===== src/rtl/demux1to8_b32_buf.sv =====
// One-to-eight word demux with a 1-deep holding register per lane.
// The destination lane comes from an explicit index or from a round-robin pointer.
module demux1to8_b32_buf #(
    parameter int unsigned WIDTH = 32
) (
    input  logic                 clk,
    input  logic                 rst_n,
    input  logic                 in_valid_i,
    output logic                 in_ready_o,
    input  logic [2:0]           in_sel_i,
    input  logic [WIDTH-1:0]     in_data_i,
    input  logic                 auto_en_i,
    input  logic                 clr_ptr_i,
    output logic [2:0]           ptr_o,
    output logic [7:0]           out_valid_o,
    output logic [8*WIDTH-1:0]   out_data_o,
    input  logic [7:0]           out_ack_i,
    output logic                 all_full_o
);

    localparam int unsigned LANES = 8;
    localparam int unsigned PW    = 3;

    logic [LANES-1:0] valid_q, valid_d;
    logic [WIDTH-1:0] data_q [LANES];
    logic [WIDTH-1:0] data_d [LANES];
    logic [PW-1:0]    ptr_q, ptr_d;
    logic [PW-1:0]    tgt;
    logic             accept;

    // Ready is a function of the target lane only, never of in_valid_i.
    always_comb begin
        tgt        = auto_en_i ? ptr_q : in_sel_i;
        in_ready_o = ~valid_q[tgt] | out_ack_i[tgt];
        accept     = in_valid_i & in_ready_o;
    end

    // Acks drain lanes; an accept reloads its target even when that lane is acked this cycle.
    always_comb begin
        valid_d = valid_q & ~out_ack_i;
        for (int unsigned k = 0; k < LANES; k++) begin
            data_d[k] = data_q[k];
        end
        ptr_d = ptr_q;
        if (accept) begin
            valid_d[tgt] = 1'b1;
            data_d[tgt]  = in_data_i;
        end
        if (clr_ptr_i) begin
            ptr_d = '0;
        end else if (accept && auto_en_i) begin
            ptr_d = ptr_q + PW'(1);
        end
    end

    always_ff @(posedge clk or negedge rst_n) begin
        if (!rst_n) begin
            valid_q <= '0;
            ptr_q   <= '0;
            for (int unsigned k = 0; k < LANES; k++) begin
                data_q[k] <= '0;
            end
        end else begin
            valid_q <= valid_d;
            ptr_q   <= ptr_d;
            for (int unsigned k = 0; k < LANES; k++) begin
                data_q[k] <= data_d[k];
            end
        end
    end

    always_comb begin
        for (int unsigned k = 0; k < LANES; k++) begin
            out_data_o[WIDTH*k +: WIDTH] = data_q[k];
        end
    end

    assign out_valid_o = valid_q;
    assign ptr_o       = ptr_q;
    assign all_full_o  = &valid_q;

endmodule


===== config.mk =====
export PLATFORM = asap7
export DESIGN_NAME = demux1to8_b32_buf
export DESIGN_NICKNAME = d
export VERILOG_FILES = /design/src/rtl/demux1to8_b32_buf.sv
export SDC_FILE = /design/constraint.sdc
export NUM_CORES = 1
export LEC_CHECK = 0
export ABC_AREA = 0
export BUFFER_PORTS_ARGS = -buffer_cell BUFx4_ASAP7_75t_R
export CORE_MARGIN = 2
export CORE_UTILIZATION = 40
export CORNER = TC
export DETAILED_ROUTE_END_ITERATION = 8
export GPL_ROUTABILITY_DRIVEN = 0
export GPL_TIMING_DRIVEN = 1
export PLACE_DENSITY = 0.71
export SETUP_SLACK_MARGIN = 15.0
export SYNTH_ARGS = -nofsm -noshare
export SYNTH_HDL_FRONTEND = slang
export SYNTH_SLANG_ARGS = --single-unit

===== constraint.sdc =====
# times in ps, capacitances in fF
create_clock -name clk -period 959 [get_ports clk]
set_input_delay 47.95 -clock clk [delete_from_list [all_inputs] [get_ports clk]]
set_output_delay 47.95 -clock clk [all_outputs]
set_load 1 [all_outputs]

==> metrics.csv, run 1 <==
metric;value;unit
finish.utilization;0.536;
grt_pass1_wl;8.00;mm
syn_inst;1220;
diodes;0;
initial_core_util;0.409;
design_area;235;um2
synth_top_area_share;0.564;
path_class;flip-flop to flip-flop;
synth.avg_cell_area;0.147;um2
worst_pin_slew;296;ps
via_count;14096;
grt.overflow.total;0;
status;complete, no violations;
clockRootBuffer;BUFx4;
slowest_delay;84;ps
clk_latency;97;ps
period_share;0.619;
hold_viol;0;
first_global_vias;12681;
num_rows;77;
cp.required;1034;ps
slowest_stage;BUFx6f;
netlist_area;180;um2
r2r-end;out_data_o[102]$_DFFE_PN0P_;
first_pass_iters;4;
p_leak;170;nW
cp-end-kind;flip-flop;
setup-tns-final;0;ps
ir_worst_vdd;1.83;mV
min_path_cells;3;
cp-start-kind;flip-flop;
synth_comb_area_leader;compound AO/OA/AOI/OAI gates;
wl_m3;2.60;mm
core-area;439;um2
instances_no_fill;2026;
grt_start_max_net_pins;104;
rsz0062_at_grt;no;
dpl-instance-area;220;um2
dp_hpwl;3.75;mm
p_per_area;5630;nW/um2
post_drt_via_cell_ratio;6.96;
grt_use_total;0.101;
fmax;1680;MHz
dr_wl_m4;828;um
synth_xor_area_frac;0;
port_buffers;316;
max-cap-violations;0;
dominantRegCellSynth;DFFASRHQNx1;
ios;317;
dp_cells;1885;
cts.htree.levels;2;
drv_slew;0;
drt-initial-drc-count;466;
drt-wirelength-per-cell;2.71;um
die_h;25.2;um
path_cells;INVx2, OR3x1, NAND2x2, OA21x2, OR4x1, AO221x2, BUFx6f, AND2x4, AO21x2;
clockBufferDepth;3;
die_x;25.2;um
ant_nets;0;
post-cts-setup-buffer-count;0;
regToRegStartpoint;ptr_o[1]$_DFFE_PN0P_;
async_flop_share;1.00;
hold_path_startpoint;in_data_i[11];
ys.warnings.count;1;
ys_seq_elements;267;
layout.nets;1899;
yosysTopAreaCell;DFFASRHQNx1;
drive_gt1_frac;0.326;
rrSetupSlack;365;ps
synthSimpleGateAreaFrac;0.121;
arrival;669;ps
seq_area_frac_synth;0.564;
synth_area_leaders;DFFASRHQNx1 56%, AND3x1 9.8%, AO21x1 8.0%;
routed_wl;5.48;mm
path_max_fanout;103;
min-delay-path-class;input pin to flip-flop;
fin_crit;594;ps
rr_worst_depth;9;
fin_worst_skew;6.71;ps
dieArea;634;um2
ctsHoldBuffers;64;
clock_sink_count;267;
cts_made_buffers;34;
relSlewSlack;0.0763;
syn_to_final_growth;31.0;%
clk_pin_slew_worst_paths;15;ps
synth_compound_area_frac;0.197;
drc_errors;0;
setup_violations;0;
m2_length;1.83;mm
cts_tree;done;
min_to;out_data_o[75]$_DFFE_PN0P_;
synth.distinct_cells;27;
synthAdderAreaFrac;0;
## metal layers
layer	up-vias	track usage	part of all wire
M1	4902	-	-
M2	7727	0.221	0.33
M3	1235	0.200	0.47
M4	230	0.0470	0.15
M5	2	0.0264	0.041
M6	0	0	0
M7	-	0	0
## sequential cells by signal, indices dropped and copies added (netlist names)
register     cells
ptr_o            3
out_data_o     256
out_valid_o      8
## cell type report
class	count	area (um2)
clock buffer	56	8.57
clock inverter	1	0.117
fill	2254	204
inverter	273	12.0
multi-input combinational	598	57.3
sequential	267	101
tap	154	4.49
tie	267	11.7
timing repair buffer	410	39.9
## power breakdown
part	switching (W)	total, W	internal (W)
Sequential	0.0000543	0.000506	0.000451
Combinational	0.000233	0.000532	0.000298
Clock	0.000118	0.000286	0.000168
## cells in the mapped netlist (all sizes together) (3+ instances only)
master and n:
DFFASRHQN 267, AND3 202, INV 273, AOI21 65
OR3 4, OAI21 6, AND2 13, NAND2 16
OA211 3, AO21 266, BUF 81, OA21 13
## per-stage QoR
step           hold WS (ps)  power [W]  setup slack, ps
5_1_grt               0.119    0.00137              351
2_1_floorplan          26.8   0.000783              589
3_3_place_gp           64.4    0.00104              375
3_5_place_dp           65.5    0.00104              375
6_report               7.16    0.00132              365
4_1_cts              0.0416    0.00133              392
## cell usage in the layout, fill, tap and decap left out, types with 2 or more instances in the layout
| master | instances |
|---|---|
| AND2x2 | 9 |
| AND2x4 | 4 |
| AND3x1 | 202 |
| AND4x1 | 2 |
| AO21x1 | 165 |
| AO21x2 | 101 |
| AOI21x1 | 65 |
| BUFx10 | 4 |
| BUFx2 | 90 |
| BUFx3 | 7 |
| BUFx4 | 320 |
| BUFx6f | 3 |
| BUFx8 | 42 |
| DFFASRHQNx1 | 267 |
| INVx1 | 269 |
| INVx2 | 3 |
| NAND2x1 | 9 |
| NAND2x2 | 7 |
| OA211x2 | 3 |
| OA21x2 | 13 |
| OA31x2 | 2 |
| OAI21x1 | 6 |
| OR3x1 | 4 |
| OR4x1 | 2 |
| TIEHIx1 | 267 |
## critical path, delay by kind of cell (launching register included)
kind                   cells  cell delay (ps)
DFF                        1               59
AOI/OAI and AO/OA          3              154
buffers and inverters      2              101
and+or+nand+nor            4              200
## worst max-delay path by stage
stage / from / end / slack [ps] / depth (start not counted)
2_1_floorplan: ptr_o[2]$_DFFE_PN0P_ / out_data_o[100]$_DFFE_PN0P_ / 589 / 11
3_3_place_gp: auto_en_i / out_data_o[102]$_DFFE_PN0P_ / 375 / 10
3_5_place_dp: auto_en_i / out_data_o[120]$_DFFE_PN0P_ / 375 / 10
4_1_cts: ptr_o[1]$_DFFE_PN0P_ / out_data_o[102]$_DFFE_PN0P_ / 392 / 9
5_1_grt: ptr_o[1]$_DFFE_PN0P_ / out_data_o[102]$_DFFE_PN0P_ / 351 / 9
6_report: ptr_o[1]$_DFFE_PN0P_ / out_data_o[102]$_DFFE_PN0P_ / 365 / 9
## logic make-up (layout without fill, tap and decap cells)
| kind of cell | Yosys count | after routing |
|---|---|---|
| and+or+nand+nor | 241 | 241 |
| buffers and inverters | 354 | 740 |
| AOI/OAI and AO/OA | 357 | 357 |
| DFF | 267 | 267 |
| other | 1 | 267 |
Power figures use the tool's default switching activity.
==> inputs of run 2 (changes only) <==
- ABC_AREA: 0 -> 1
- clock period: 959 -> 570 ps (I/O delays scaled with it)
==> run 2 against run 1 <==
  * Sequential share of layout area is 2.1 points lower
  * Sequential power is 51% higher
  * Die area rose by 7.9%
  * Sequential cell count stayed put
  * Utilization down 2.3 points
  * Cell area grew 5.2%
  * Critical path type unchanged
  * Largest cell class unchanged
  * Largest power group unchanged
==> metrics.csv, run 2 <==
metric;value;unit
ys_seq_elements;267;
post_drt_via_cell_ratio;6.44;
yosysTopAreaCell;DFFASRHQNx1;
routed_wl;4.76;mm
clk_pin_slew_worst_paths;17;ps
synth_most_common_cell;INVx1;
syn_inst;1272;
synth_top_area_share;0.515;
drv_slew;0;
via_count;13175;
path_buf_inv;2;
dp_hpwl;3.59;mm
seq_area_frac_synth;0.515;
num_rows;81;
drt-initial-drc-count;229;
relSlewSlack;0.258;
cts_tree;done;
synth_area_leaders;DFFASRHQNx1 52%, OAI21x1 18%, NAND2x2 8.2%;
netlist_top_cells_count;311 x INVx1, 296 x OAI21x1, 267 x DFFASRHQNx1, 167 x NAND2x1, 110 x NAND2x2;
drt-wirelength-per-cell;2.33;um
cts_made_buffers;16;
layout.nets;1922;
initial_core_util;0.407;
path_max_fanout;43;
first_pass_iters;3;
status;complete, no violations;
grt_pass1_wl;7.18;mm
cp_common_cell;OAI21x1;
setup-tns-final;0;ps
fmax;2050;MHz
drive_gt1_frac;0.279;
largest_register_ffs;256;
fin_worst_skew;8.45;ps
dominantRegCellSynth;DFFASRHQNx1;
dieArea;684;um2
path_cells;NAND2x2, OAI21x1, INVx2, OAI21x1, AOI21x1, NOR2x1, AOI21x1, NAND2x2, BUFx6f, NAND2x1, OAI21x1;
hold_viol;0;
grt_start_max_net_pins;105;
synth.distinct_cells;24;
post-cts-setup-buffer-count;0;
ys.warnings.count;1;
ios;317;
first_global_vias;11973;
die_x;26.2;um
mostFrequentLayoutCell;BUFx4;
pre_cts_ws;99.8;ps
wl_m3;2.26;mm
core-area;483;um2
period_share;0.857;
arrival;562;ps
holdWs;4.02;ps
min-delay-path-class;input pin to flip-flop;
cp-start-kind;flip-flop;
cts.htree.levels;1;
ant_nets;0;
ctsHoldBuffers;34;
grt_use_total;0.0828;
max-cap-violations;0;
cp.required;644;ps
crit_family;compound AO/OA/AOI/OAI gates;
synth.avg_cell_area;0.154;um2
grt.overflow.total;0;
dr_wl_m4;587;um
clk_latency;86;ps
m2_length;1.66;mm
ir_worst_vdd;4.65;mV
async_flop_share;1.00;
setup_slack;81.7;ps
most-common-layout-cells;315 x BUFx4, 311 x INVx1, 296 x OAI21x1, 267 x DFFASRHQNx1, 267 x TIEHIx1;
p_leak;170;nW
port_buffers;316;
rsz0062_at_grt;no;
diodes;0;
clockBufferDepth;3;
netlist_area;196;um2
slowest_delay;83;ps
finalPower;0.00212;W
clock_sink_count;267;
syn_to_final_growth;26.0;%
path_class;flip-flop to flip-flop;
drc_errors;0;
worst_pin_slew;237;ps
die_h;26.2;um
clockRootBuffer;BUFx8;
cp-end-kind;flip-flop;
fin_crit;488;ps
setup_violations;0;
p_per_area;8550;nW/um2
slowest_stage;DFFASRHQNx1;
run 2: report_power, final:
group	leakage, nW	total, W	internal (W)	switching (W)
registers	44.3	0.000764	0.000713	0.0000506
clock network	9.86	0.000426	0.000232	0.000194
logic	115	0.000926	0.000448	0.000478
run 2: cells by family (layout without fill, tap and decap cells):
logic type | Yosys count | count (layout) | share of synthesized area
other cells | 1 | 267 | 0.000223
flops | 267 | 267 | 0.515
compound gates | 329 | 329 | 0.195
buf+inv | 376 | 722 | 0.123
simple gates | 299 | 299 | 0.167
run 2: worst min-delay path: stages:
cell,delay (ps)
BUFx4,22
INVx1,38
OAI21x1,15
run 2: final cells by class:
| type | instances | area, um2 |
|---|---|---|
| Fill cell | 2389 | 236 |
| Clock inverter | 1 | 0.321 |
| Timing Repair Buffer | 379 | 38.2 |
| Clock buffer | 27 | 6.42 |
| Sequential cell | 267 | 101 |
| Inverter | 315 | 13.9 |
| Multi-Input combinational cell | 628 | 71.1 |
| Tie cell | 267 | 11.7 |
| Tap cell | 162 | 4.72 |
run 2: layer usage:
| metal | vias to the layer above | GRT usage | share of wire |
|---|---|---|---|
| M7 | - | 0 | 0 |
| M6 | 0 | 0 | 0 |
| M5 | 0 | 0.0237 | 0.052 |
| M4 | 195 | 0.0338 | 0.12 |
| M3 | 873 | 0.165 | 0.47 |
| M2 | 7379 | 0.184 | 0.35 |
| M1 | 4728 | - | - |
run 2: worst paths after layout:
kind	startpoint	to	slack, ps	cells after the start
min in group asynchronous	rst_n	out_data_o[5]$_DFFE_PN0P_	22	5
max	ptr_o[1]$_DFFE_PN0P_	out_data_o[13]$_DFFE_PN0P_	82	11
max in group asynchronous	rst_n	out_data_o[168]$_DFFE_PN0P_	470	5
min	in_data_i[22]	out_data_o[118]$_DFFE_PN0P_	4	3
max reg2reg	ptr_o[1]$_DFFE_PN0P_	out_data_o[13]$_DFFE_PN0P_	82	11
min reg2reg	out_data_o[248]$_DFFE_PN0P_	out_data_o[248]$_DFFE_PN0P_	71	3
run 2: metrics by stage:
stage	utilization	instance area (um2)	cells
2_1_floorplan	-	208	1538
3_3_place_gp	0.493	238	1982
3_5_place_dp	0.493	238	1982
4_1_cts	0.512	247	2044
5_1_grt	0.512	248	2046
6_report	0.512	248	2046
==> inputs of run 3 (changes only) <==
- ABC_AREA: 1 -> not set
==> run 3 against run 2 <==
  * Power rose by 5.8%
  * Worst setup slack worse by 19 ps
  * Global-route usage increased by 1.8 points
  * Critical path depth shrank 2
  * Register-to-register slack got worse by 19 ps
  * Via count is 8.8% higher
  * Combinational power down 2.9%
  * Utilization is 2.8 points higher
  * Largest cell class unchanged
==> metrics.csv, run 3 (synthesis results as in run 1) <==
metric;value;unit
status;complete, no violations;
cts.htree.levels;2;
dieArea;634;um2
cts_tree;done;
clk_latency;97;ps
drt-wirelength-per-cell;2.69;um
grt_start_max_net_pins;135;
drive_gt1_frac;0.337;
fin_worst_skew;7.42;ps
fin_crit;507;ps
cts_made_buffers;35;
holdWs;7.58;ps
syn_to_final_growth;32.2;%
period_share;0.890;
die_x;25.2;um
port_buffers;316;
num_rows;77;
clockRootBuffer;BUFx4;
rsz0062_at_grt;no;
path_max_fanout;86;
grt_use_total;0.101;
initial_core_util;0.409;
routed_wl;5.54;mm
clk_pin_slew_worst_paths;17;ps
pre_cts_ws;119;ps
p_leak;171;nW
setup-tns-final;0;ps
drt-initial-drc-count;348;
clock_sink_count;267;
instances_no_fill;2055;
setup_violations;0;
dp_cells;1886;
layout.nets;1925;
clockBufferDepth;3;
ios;317;
core-area;439;um2
worst_pin_slew;284;ps
largest_register_ffs;256;
hold_viol;0;
max-cap-violations;0;
via_count;14331;
min-delay-path-class;input pin to flip-flop;
grt.overflow.total;0;
post_drt_via_cell_ratio;6.97;
fmax;1970;MHz
post-cts-setup-buffer-count;0;
cp-start-kind;flip-flop;
diodes;0;
relSlewSlack;0.112;
ant_nets;0;
setup_slack;62.9;ps
first_global_vias;12640;
p_per_area;9430;nW/um2
mostFrequentLayoutCell;BUFx4;
cp-end-kind;flip-flop;
grt_pass1_wl;7.98;mm
dp_hpwl;3.70;mm
ctsHoldBuffers;104;
ir_worst_vdd;3.07;mV
drv_slew;0;
die_h;25.2;um
first_pass_iters;4;
arrival;595;ps
drc_errors;0;
path_class;flip-flop to flip-flop;
cp.required;658;ps
most-common-layout-cells;320 x BUFx4, 269 x INVx1, 267 x DFFASRHQNx1, 267 x TIEHIx1, 202 x AND3x1;
[run 3: cell types whose count changed in the layout (fill, tap and decap cells not counted), sizes merged, moves of 7 or more]
| cell | previous run | this run |
|---|---|---|
| AND3 | 9 | 202 |
| AOI21 | 31 | 65 |
| AO21 | 1 | 266 |
| NAND2 | 277 | 16 |
| BUF | 406 | 493 |
| NOR2 | 8 | 1 |
| OAI21 | 296 | 6 |
| OA21 | 1 | 13 |
| AND2 | 2 | 13 |
| INV | 315 | 275 |
[run 3: metrics by stage]
| step | utilization | power [W] | instance area, um2 |
|---|---|---|---|
| 2_1_floorplan | - | 0.00132 | 191 |
| 3_3_place_gp | 0.502 | 0.00174 | 220 |
| 3_5_place_dp | 0.502 | 0.00175 | 220 |
| 4_1_cts | 0.540 | 0.00225 | 237 |
| 5_1_grt | 0.541 | 0.00232 | 237 |
| 6_report | 0.541 | 0.00224 | 237 |
[run 3: final cells by class]
cell class	count	area [um2]
inverter	273	12.0
multi-input combinational	598	57.3
tie	267	11.7
timing repair buffer	435	41.6
clock inverter	3	0.467
tap	154	4.49
clock buffer	58	8.65
sequential	267	101
fill	2201	202
[run 3: path summary, 6_finish.rpt]
check,start,endpoint,slack (ps),cells past startpoint
min in group asynchronous,rst_n,out_data_o[60]$_DFFE_PN0P_,8,5
hold reg to reg,out_data_o[190]$_DFFE_PN0P_,out_data_o[190]$_DFFE_PN0P_,70,2
setup / recovery,ptr_o[2]$_DFFE_PN0P_,out_data_o[46]$_DFFE_PN0P_,63,9
setup reg to reg,ptr_o[2]$_DFFE_PN0P_,out_data_o[46]$_DFFE_PN0P_,63,9
hold / removal,in_data_i[0],out_data_o[64]$_DFFE_PN0P_,8,4
max in group asynchronous,rst_n,out_data_o[42]$_DFFE_PN0P_,481,5
[run 3: layer usage]
layer  routed length [um]  share of wire  track usage  vias to the layer above
M2                   1810           0.33        0.220                     7847
M4                    844           0.15       0.0477                      244
M6                      3        0.00054            0                        0
M3                   2590           0.47        0.196                     1281
M7                      0              0            0                        -
M5                    279          0.050       0.0324                        2
M1                      -              -            -                     4957
[run 3: power by group]
group	switching, W	internal (W)
sequential	0.0000901	0.000759
clock	0.000206	0.000284
combinational	0.000394	0.000505
[run 3: worst max-delay path: stages (launching register included)]
cell         delay [ps]
DFFASRHQNx1          69
INVx2                17
NAND2x1              26
NAND2x1              23
OA211x2              44
OR4x1                44
AO221x2              66
BUFx6f               48
AND3x1               49
AO21x2               26
